[config.mk]
export PLATFORM = ihp-sg13g2
export DESIGN_NAME = stall_ctrl
export DESIGN_NICKNAME = d
export VERILOG_FILES = /design/src/rtl/stall_ctrl.sv
export SDC_FILE = /design/constraint.sdc
export NUM_CORES = 1
export LEC_CHECK = 0
export ABC_AREA = 1
export BUFFER_PORTS_ARGS = -buffer_cell sg13g2_buf_2
export CORE_AREA = 35 35 98 101
export CTS_BUF_LIST = sg13g2_buf_2
export CTS_CLUSTER_SIZE = 8
export DETAILED_ROUTE_END_ITERATION = 7
export DIE_AREA = 0 0 133 136
export SYNTH_ARGS = -nofsm -noshare
export SYNTH_HDL_FRONTEND = slang
export SYNTH_SLANG_ARGS = --single-unit
[constraint.sdc]
create_clock -name clk -period 0.8 [get_ports clk]
set_input_delay 0.08 -clock clk [delete_from_list [all_inputs] [get_ports clk]]
set_output_delay 0.08 -clock clk [all_outputs]
set_load 0.05 [all_outputs]
[src/rtl/stall_ctrl.sv]
// Hazard/stall controller for the five-stage pipeline plus the mult/div busy sequencer.
// Optional stall statistics counter is enabled by defining STALL_STATS_EN.
module stall_ctrl #(
  parameter int unsigned MULT_CYCLES = 5,
  parameter int unsigned DIV_CYCLES  = 10
) (
  input  logic        clk,
  input  logic        reset,
  input  logic [4:0]  d_rs_addr,
  input  logic [4:0]  d_rt_addr,
  input  logic [1:0]  d_tuse_rs,
  input  logic [1:0]  d_tuse_rt,
  input  logic        d_is_md,
  input  logic [4:0]  e_WriteReg,
  input  logic [1:0]  e_tnew,
  input  logic [4:0]  m_WriteReg,
  input  logic [1:0]  m_tnew,
  input  logic        e_md_start,
  input  logic        e_md_is_div,
  output logic        pc_en,
  output logic        ifid_en,
  output logic        idex_clear,
  output logic        md_busy,
`ifdef STALL_STATS_EN
  output logic        md_done,
  output logic [31:0] stall_count
`else
  output logic        md_done
`endif
);

  typedef enum logic {IDLE, BUSY} md_state_t;

  md_state_t  state, state_next;
  logic [3:0] cnt, cnt_next;
  logic       rs_stall, rt_stall, md_stall, stall;

  // The youngest producer (E) shadows M when both write the same register.
  function automatic logic src_stall(input logic [4:0] addr, input logic [1:0] tuse,
                                     input logic [4:0] e_wr, input logic [1:0] e_tn,
                                     input logic [4:0] m_wr, input logic [1:0] m_tn);
    logic r;
    r = 1'b0;
    if (addr != 5'd0) begin
      if (addr == e_wr)      r = (tuse < e_tn);
      else if (addr == m_wr) r = (tuse < m_tn);
    end
    return r;
  endfunction

  always_comb begin
    rs_stall = src_stall(d_rs_addr, d_tuse_rs, e_WriteReg, e_tnew, m_WriteReg, m_tnew);
    rt_stall = src_stall(d_rt_addr, d_tuse_rt, e_WriteReg, e_tnew, m_WriteReg, m_tnew);
    md_stall = d_is_md && (md_busy || e_md_start);
    stall    = rs_stall || rt_stall || md_stall;
    pc_en      = !stall;
    ifid_en    = !stall;
    idex_clear = stall;
  end

  always_ff @(posedge clk) begin
    if (reset) begin
      state <= IDLE;
      cnt   <= 4'd0;
    end else begin
      state <= state_next;
      cnt   <= cnt_next;
    end
  end

  // A start seen while BUSY is deliberately dropped; no reload.
  always_comb begin
    state_next = state;
    cnt_next   = cnt;
    case (state)
      IDLE: begin
        if (e_md_start) begin
          cnt_next   = e_md_is_div ? 4'(DIV_CYCLES) : 4'(MULT_CYCLES);
          state_next = BUSY;
        end
      end
      BUSY: begin
        cnt_next = cnt - 4'd1;
        if (cnt == 4'd1) state_next = IDLE;
      end
      default: begin
        cnt_next   = 4'd0;
        state_next = IDLE;
      end
    endcase
  end

  always_comb begin
    md_busy = (cnt != 4'd0);
    md_done = (cnt == 4'd1);
  end

`ifdef STALL_STATS_EN
  always_ff @(posedge clk) begin
    if (reset)      stall_count <= 32'd0;
    else if (stall) stall_count <= stall_count + 32'd1;
  end
`endif

endmodule

# Yosys cells after proc, flatten, opt, wreduce, memory -nomap -nowiden
# Cells that the tools add are included.
# totals
elab_cells,34
out_inout_bits,5
inputBits,33
regBits,5
# classes
n_reduce_logical,8
n_mux,12
bitwise_logic,1
n_eq_ne,6
magnitude_cmp,4
add_sub_neg,1
# ops
cell,count
$eq A5 B5 Y1,4
$reduce_bool A5 Y1,2
$lt A2 B2 Y1,4
$mux W1,8
$mux W4,2
$pmux W4 S2,1
$eq A4 B1 Y1 const B,1
$reduce_bool A4 Y1,1
$sub A4 B1 Y4 const B,1
$logic_or A1 B1 Y1,3
$ne A2 B2 Y1 const B,1
$pmux W1 S2,1
$logic_and A1 B1 Y1,1
$logic_not A1 Y1,1
$not A1 Y1,1

# Logic depth before layout (Yosys ltp)
# Gate-level depths: netlist of the first run.
# logic_depth
depth_word,7
mapped_depth,11
mapped_depth_nobuf,10

# Least setup slack after synthesis of the first run
# No wires, ideal clock.
# synth_path
path_kind,reg-to-output
from,register cnt[0]
to,output pc_en
t_required_ps,720
n_path_buf,1
path_stages_with_launch,9
setup_slack_ps,-486
arrival_ps,1206
path_cell_list,dfrbpq_1 -> nor2_2 -> nand2_2 -> inv_2 -> nand2_2 -> o21ai_1 -> nand2_1 -> nor2b_2 -> buf_1
# synth_via
elab_chain_cells,5
# synth_lines
element,line_no,text
"start, declared",35,"logic [3:0] cnt, cnt_next;"
"start signal, assigned",67,cnt <= cnt_next;
$reduce_bool A4 Y1,94,md_busy = (cnt != 4'd0);
net md_busy,23,"output logic md_busy,"
$logic_or A1 B1 Y1,54,md_stall = d_is_md && (md_busy || e_md_start);
$logic_and A1 B1 Y1,54,
$logic_or A1 B1 Y1,55,stall = rs_stall || rt_stall || md_stall;
$logic_not A1 Y1,-,
"end, declared",20,"output logic pc_en,"
# The timed path passes the listed nets, and every way through them passes these cells.

# Final worst setup path of the first run
# layout_path
from,register cnt[0]
to,output ifid_en
# layout_via
elab_chain_cells,5
# layout_lines
element,line_no,text
$reduce_bool A4 Y1,94,
$logic_or A1 B1 Y1,54,
$logic_and A1 B1 Y1,54,
$logic_or A1 B1 Y1,55,
$logic_not A1 Y1,57,ifid_en = !stall;
"end, declared",21,"output logic ifid_en,"
# No other way between the ends.

==> results of run 1 <==
## critical path, stage by stage (launching register included)
cell      delay, ns
dfrbpq_2       0.19
nor2_2         0.08
nand2_2        0.08
inv_4          0.03
nand2_2        0.05
o21ai_1        0.12
nand2_1        0.09
nor2b_2        0.11
buf_8          0.12
## power by group through the flow
| stage | clock network (mW) | registers [mW] | logic, mW |
|---|---|---|---|
| detailed placement | 0 | 0.380 | 0.386 |
| floorplan | 0 | 0.379 | 0.231 |
| global route | 0.166 | 0.382 | 0.524 |
| finish | 0.149 | 0.381 | 0.477 |
| global placement | 0 | 0.379 | 0.377 |
| CTS | 0.148 | 0.377 | 0.457 |
## how the worst max path moves through the flow
stage                              from      end  slack [ns]  depth (start not counted)
detailed placement         d_rt_addr[1]    pc_en       -0.16                          8
global placement           d_rt_addr[1]    pc_en       -0.14                          8
finish              cnt[0]$_SDFFE_PP0P_  ifid_en       -0.29                          8
floorplan           cnt[0]$_SDFFE_PP0P_    pc_en       -0.39                          8
CTS                 cnt[0]$_SDFFE_PP0P_    pc_en       -0.25                          8
global route        cnt[0]$_SDFFE_PP0P_  ifid_en       -0.37                          8
## cells by family after synthesis
kind of cell / after synthesis / synth area share
AND/OR/NAND/NOR: 65 / 0.420
buffers and inverters: 22 / 0.0962
flip-flops: 5 / 0.191
other: 1 / 0.00566
AO/OA/AOI/OAI: 17 / 0.129
XOR/XNOR: 14 / 0.158
## per-layer routing
metal	global-route usage	wire length, um	vias to the layer above
Metal5	0	0	-
Metal4	0	120	0
Metal3	0.0580	2110	20
Metal2	0.0723	1960	377
Metal1	-	-	523
## state kept, by name, indices dropped and copies added, names as in the netlist
register,cells
cnt,4
state,1
## through the flow
stage / hold WS [ns] / util / setup TNS [ns] / setup slack (ns)
CTS: 0.0769 / 0.504 / -0.937 / -0.254
global route: 0.0746 / 0.513 / -1.74 / -0.368
floorplan: 0.133 / - / -0.971 / -0.391
global placement: 0.239 / 0.462 / -0.407 / -0.142
finish: 0.0830 / 0.513 / -1.15 / -0.289
detailed placement: 0.236 / 0.462 / -0.460 / -0.163
## repair_timing
action | in CTS | in global routing
pin swaps | 6 | 5
endpoints found under the setup margin | 5 | 9
setup buffers | 10 | 4
gates resized for setup | 12 | 6
## cell type report
class,instances,area (um^2),share of cell area
clock buffer,3,27.2,0.0139
clock inverter,1,5.44,0.00279
inverter,21,127,0.0651
multi-input combinational,96,907,0.465
sequential,5,250,0.128
tie,5,36.3,0.0186
timing repair buffer,62,599,0.307
## cells in the final DEF, fill, tap and decap left out, types with 2 or more instances in the layout
master	instances
nand2b_1	4
dfrbpq_1	2
nor2b_1	3
a21oi_1	9
xnor2_1	13
nand2_1	24
nor2_1	15
nand3_1	6
dfrbpq_2	3
buf_1	23
inv_4	2
tiehi	5
buf_2	36
inv_1	19
nor3_1	6
o21ai_1	5
nand2_2	2
buf_8	5
==> impl_metrics.tcl, run 1 <==
set metrics [dict create \
    min_from "reset" \
    synthCells 124 \
    port-buffer-count 37 \
    slew_violations 0 \
    gpl.final_weighted_congestion 0.553 \
    clkSlewWorstSetupHoldPaths_ns 0.04 \
    fin_ws_ns -0.289 \
    wire_per_inst_um 21.7 \
    required_ns 0.72 \
    cp_data_arrival_time_ns 1.01 \
    crit_fanout 2 \
    layout_min_cycle_time_ns 1.09 \
    cts_htree_levels 1 \
    start_util 0.337 \
    drt-total-wl_um 4200 \
    ys_seq_area_frac 0.191 \
    clkPwrFrac 0.148 \
    whs_path_depth 2 \
    ant_nets 0 \
    status "complete, but fails checks" \
    ctsHoldBuffers 0 \
    grt_start_max_net_pins 6 \
    root_buffer "buf_2" \
    syn2layout_area_growth_pct 52.2 \
    maxCapViolations 0 \
    syn_area_um2 1280 \
    first_pass_iters 4 \
    cts_tree "done" \
    worst_pin_slew_ns 0.163 \
    finalHoldViolCount 0 \
    max_freq_mhz 918 \
    io_pins 38 \
    drive_above_1_share 0.275 \
    synth_warnings 1 \
    grt_first_pass_wirelength_um 6470 \
    stdcell_count 193 \
    finClkSkew_ns 0.00245 \
    start_kind "register" \
    netlist.area_leader.share 0.191 \
    grt_usage 0.0322 \
    die-area_um2 18100 \
    clock_path_buffers 2 \
    synthFlopType "dfrbpq_1" \
    p_sw_frac 0.323 \
    place_inst 180 \
    finalPower_mw 1.01 \
    r2r_end "cnt[2]$_SDFFE_PP0P_" \
    placedInstanceArea_um2 1760 \
    drt_iter0_drc 24 \
    grt_antenna_before_repair 0 \
    die_w_um 133 \
    reg2reg_from "cnt[0]$_SDFFE_PP0P_" \
    coreArea_um2 3800 \
    rsz0062_at_grt "true" \
    fanout_violations 0 \
    rows 16 \
    taps 0 \
    reg2reg_depth 10 \
    yosysMostFrequentCell "nand2_1" \
    overflow 0 \
    rrSetupSlack_ns -0.22 \
    switching_power_mw 0.325 \
    p_comb_frac 0.474 \
    nets 227 \
    internal_power_mw 0.682 \
    drc_errors 0 \
    slew_headroom 0.935 \
    vias 920 \
    numCtsBuffers 3 \
    path_class "register to primary output" \
    power.density_nw_per_um2 516 \
    post-route-period-util 1.36 \
    ys_types 24 \
    leakagePower_nw 124 \
    synth_area_leader_cell "dfrbpq_1" \
    min_to "cnt[3]$_SDFFE_PP0P_" \
    end_kind "primary output" \
    yosys_register_bits 5 \
    num-fill-cells 253 \
    first_global_vias 1043 \
    yosys-top-cells-count "nand2_1, inv_1, nor2_1" \
    max-vdd-ir-drop_v 0.00469 \
    syn_avg_cell_area_um2 10.3 \
    power_frac_seq 0.379 \
    place_hpwl_um 3670 \
    violations "setup timing" \
    hold_path_class "input port to register" \
    synthTopCellsByArea "dfrbpq_1, xnor2_1, nand2_1" \
    vias_per_cell 4.77 \
    final_cell_area_um2 1950 \
    clkSinkCount 5 \
    setup_viol_count_final 7 \
    die_height_um 136 \
    clk_latency_ns 0.14 \
    diodes 0 \
]
Note: power is estimated with default switching activity, not from simulation.
==> run 2, diff against run 1 <==
--- a/config.mk
+++ b/config.mk
@@ -5,13 +5,13 @@
 export SDC_FILE = /design/constraint.sdc
 export NUM_CORES = 1
 export LEC_CHECK = 0
-export ABC_AREA = 1
 export BUFFER_PORTS_ARGS = -buffer_cell sg13g2_buf_2
 export CORE_AREA = 35 35 98 101
 export CTS_BUF_LIST = sg13g2_buf_2
 export CTS_CLUSTER_SIZE = 8
 export DETAILED_ROUTE_END_ITERATION = 7
 export DIE_AREA = 0 0 133 136
+export PLACE_DENSITY_LB_ADDON = 0.3
 export SYNTH_ARGS = -nofsm -noshare
 export SYNTH_HDL_FRONTEND = slang
 export SYNTH_SLANG_ARGS = --single-unit
==> impl_metrics.tcl, run 2 <==
set metrics [dict create \
    placedInstanceArea_um2 1790 \
    max_freq_mhz 855 \
    finClkSkew_ns 0.00360 \
    fin_ws_ns -0.370 \
    place_hpwl_um 3500 \
    drt-total-wl_um 3890 \
    die_w_um 133 \
    overflow 0 \
    ctsHoldBuffers 0 \
    hold_path_class "input port to register" \
    gpl.final_weighted_congestion 0.524 \
    crit_fanout 2 \
    max-vdd-ir-drop_v 0.00265 \
    grt_usage 0.0302 \
    finish.utilization 0.500 \
    largestRegisters "cnt x4, state x1" \
    clk_latency_ns 0.14 \
    final_cell_mix "buf_2, buf_1, xor2_1" \
    layout_min_cycle_time_ns 1.17 \
    taps 0 \
    slowest_delay_ns 0.19 \
    regMostFlops "cnt" \
    numCtsBuffers 3 \
    required_ns 0.72 \
    first_pass_iters 4 \
    rows 16 \
    ant_nets 0 \
    fanout_violations 0 \
    largest_reg_flops 4 \
    grt_antenna_before_repair 0 \
    clkSinkCount 5 \
    syn_area_um2 1140 \
    post-route-period-util 1.46 \
    vias_per_cell 4.86 \
    dp_slack_ns -0.309 \
    synthCells 91 \
    violations "setup timing" \
    leakagePower_nw 129 \
    power.density_nw_per_um2 508 \
    ys_types 23 \
    slowest_stage "dfrbpq_2" \
    drt_iter0_drc 38 \
    path_class "register to primary output" \
    final_cell_area_um2 1900 \
    start_util 0.299 \
    synthTopCellsByArea "dfrbpq_1, xor2_1, a21oi_1" \
    grt_first_pass_wirelength_um 6000 \
    maxCapViolations 0 \
    end_kind "primary output" \
    root_buffer "buf_2" \
    diodes 0 \
    io_pins 38 \
    vias 836 \
    syn2layout_area_growth_pct 67.1 \
    synthFlopType "dfrbpq_1" \
    worst_pin_slew_ns 0.258 \
    rsz0062_at_grt "true" \
    syn_avg_cell_area_um2 12.5 \
    die_height_um 136 \
    cts_tree "done" \
    whs_ns 0.0864 \
    drive_above_1_share 0.320 \
    synth_area_leader_cell "dfrbpq_1" \
    yosysMostFrequentCell "xor2_1" \
    slew_violations 0 \
    setup_viol_count_final 7 \
    cts_htree_levels 1 \
    drc_errors 0 \
    grt_start_max_net_pins 7 \
    clock_path_buffers 2 \
    start_kind "register" \
    finalHoldViolCount 0 \
    yosys-top-cells-count "xor2_1, a21oi_1, inv_1" \
    port-buffer-count 37 \
    clkSlewWorstSetupHoldPaths_ns 0.04 \
    slew_headroom 0.897 \
    wire_per_inst_um 22.6 \
    yosys_register_bits 5 \
    netlist.area_leader.share 0.215 \
    place_inst 166 \
    stdcell_count 172 \
    ys_seq_area_frac 0.215 \
    cp_data_arrival_time_ns 1.09 \
    coreArea_um2 3800 \
    worstPathCellList "nor3_2 > nor2b_2 > inv_4 > o21ai_1 > nand2_1 > or3_2 > buf_8" \
    layout_commonest_cell "buf_2" \
    nets 206 \
    synth_warnings 1 \
    status "complete, but fails checks" \
    die-area_um2 18100 \
    first_global_vias 917 \
]
-- run 2: cell count changes after synthesis, moves of 2 or more --
cell,before,now
a22oi_1,1,5
inv_1,20,7
nand2_1,24,4
nand2_2,2,0
nand3_1,6,1
nand4_1,1,3
nor2_1,15,4
nor3_1,6,3
nor4_1,1,4
or2_1,0,2
xnor2_1,13,6
xor2_1,1,14
-- run 2: repair_timing --
item                                   in CTS  in global routing
setup endpoints to repair                   6                  8
setup buffers                               4                  0
gates resized for setup                    11                  1
endpoints found under the hold margin       0                  0
pin swaps                                   4                  2
-- run 2: per-layer routing --
| metal | up-vias | track usage | routed length [um] |
|---|---|---|---|
| Metal1 | 476 | - | - |
| Metal2 | 356 | 0.0860 | 2430 |
| Metal3 | 4 | 0.0405 | 1440 |
| Metal4 | 0 | 0 | 22 |
| Metal5 | - | 0 | 0 |
-- run 2: kinds of logic (layout without fill, tap and decap cells) --
| family | count (synthesis) | count (layout) | synth area share |
|---|---|---|---|
| buffers and inverters | 9 | 86 | 0.0463 |
| other | 1 | 5 | 0.00638 |
| AO/OA/AOI/OAI | 22 | 22 | 0.188 |
| flip-flops | 5 | 5 | 0.215 |
| XOR/XNOR | 20 | 20 | 0.255 |
| AND/OR/NAND/NOR | 34 | 34 | 0.289 |
-- run 2: critical path: cells and delay by family, from the launching register on --
kind,cells,cell delay [ns]
and+or+nand+nor,4,0.55
DFF,1,0.19
buffers and inverters,2,0.13
AOI/OAI and AO/OA,1,0.08
-- run 2: final timing paths --
| path | slack (ns) | startpoint | cells after the start | end |
|---|---|---|---|---|
| worst min register to register | 0.40 | cnt[3]$_SDFFE_PP0P_ | 3 | cnt[3]$_SDFFE_PP0P_ |
| worst max-delay path | -0.37 | cnt[0]$_SDFFE_PP0P_ | 7 | idex_clear |
| worst min-delay path | 0.09 | reset | 2 | cnt[1]$_SDFFE_PP0P_ |
| worst max register to register | -0.06 | cnt[0]$_SDFFE_PP0P_ | 6 | state$_SDFF_PP0_ |
-- run 2: layout make-up --
| cell class | count | area (um^2) |
|---|---|---|
| flip-flops and latches | 5 | 249 |
| inverters | 7 | 43.5 |
| repair buffers | 75 | 684 |
| multi-input cells | 76 | 856 |
| tie cells | 5 | 36.3 |
| fillers | 248 | 1900 |
| clock buffers | 3 | 27.2 |
| clock inverters | 1 | 5.44 |
-- run 2: where the power goes --
| group | total, mW | internal, mW | switching [mW] |
|---|---|---|---|
| Clock | 0.139 | 0.0772 | 0.0621 |
| Combinational | 0.447 | 0.224 | 0.223 |
| Sequential | 0.379 | 0.368 | 0.0111 |
-- run 2: stage by stage --
step | setup TNS [ns] | power, mW
final | -1.38 | 0.966
after global routing | -1.84 | 1.03
after CTS | -1.40 | 0.973
after detailed placement | -0.829 | 0.780
after global placement | -0.811 | 0.774
after floorplan | -1.16 | 0.612
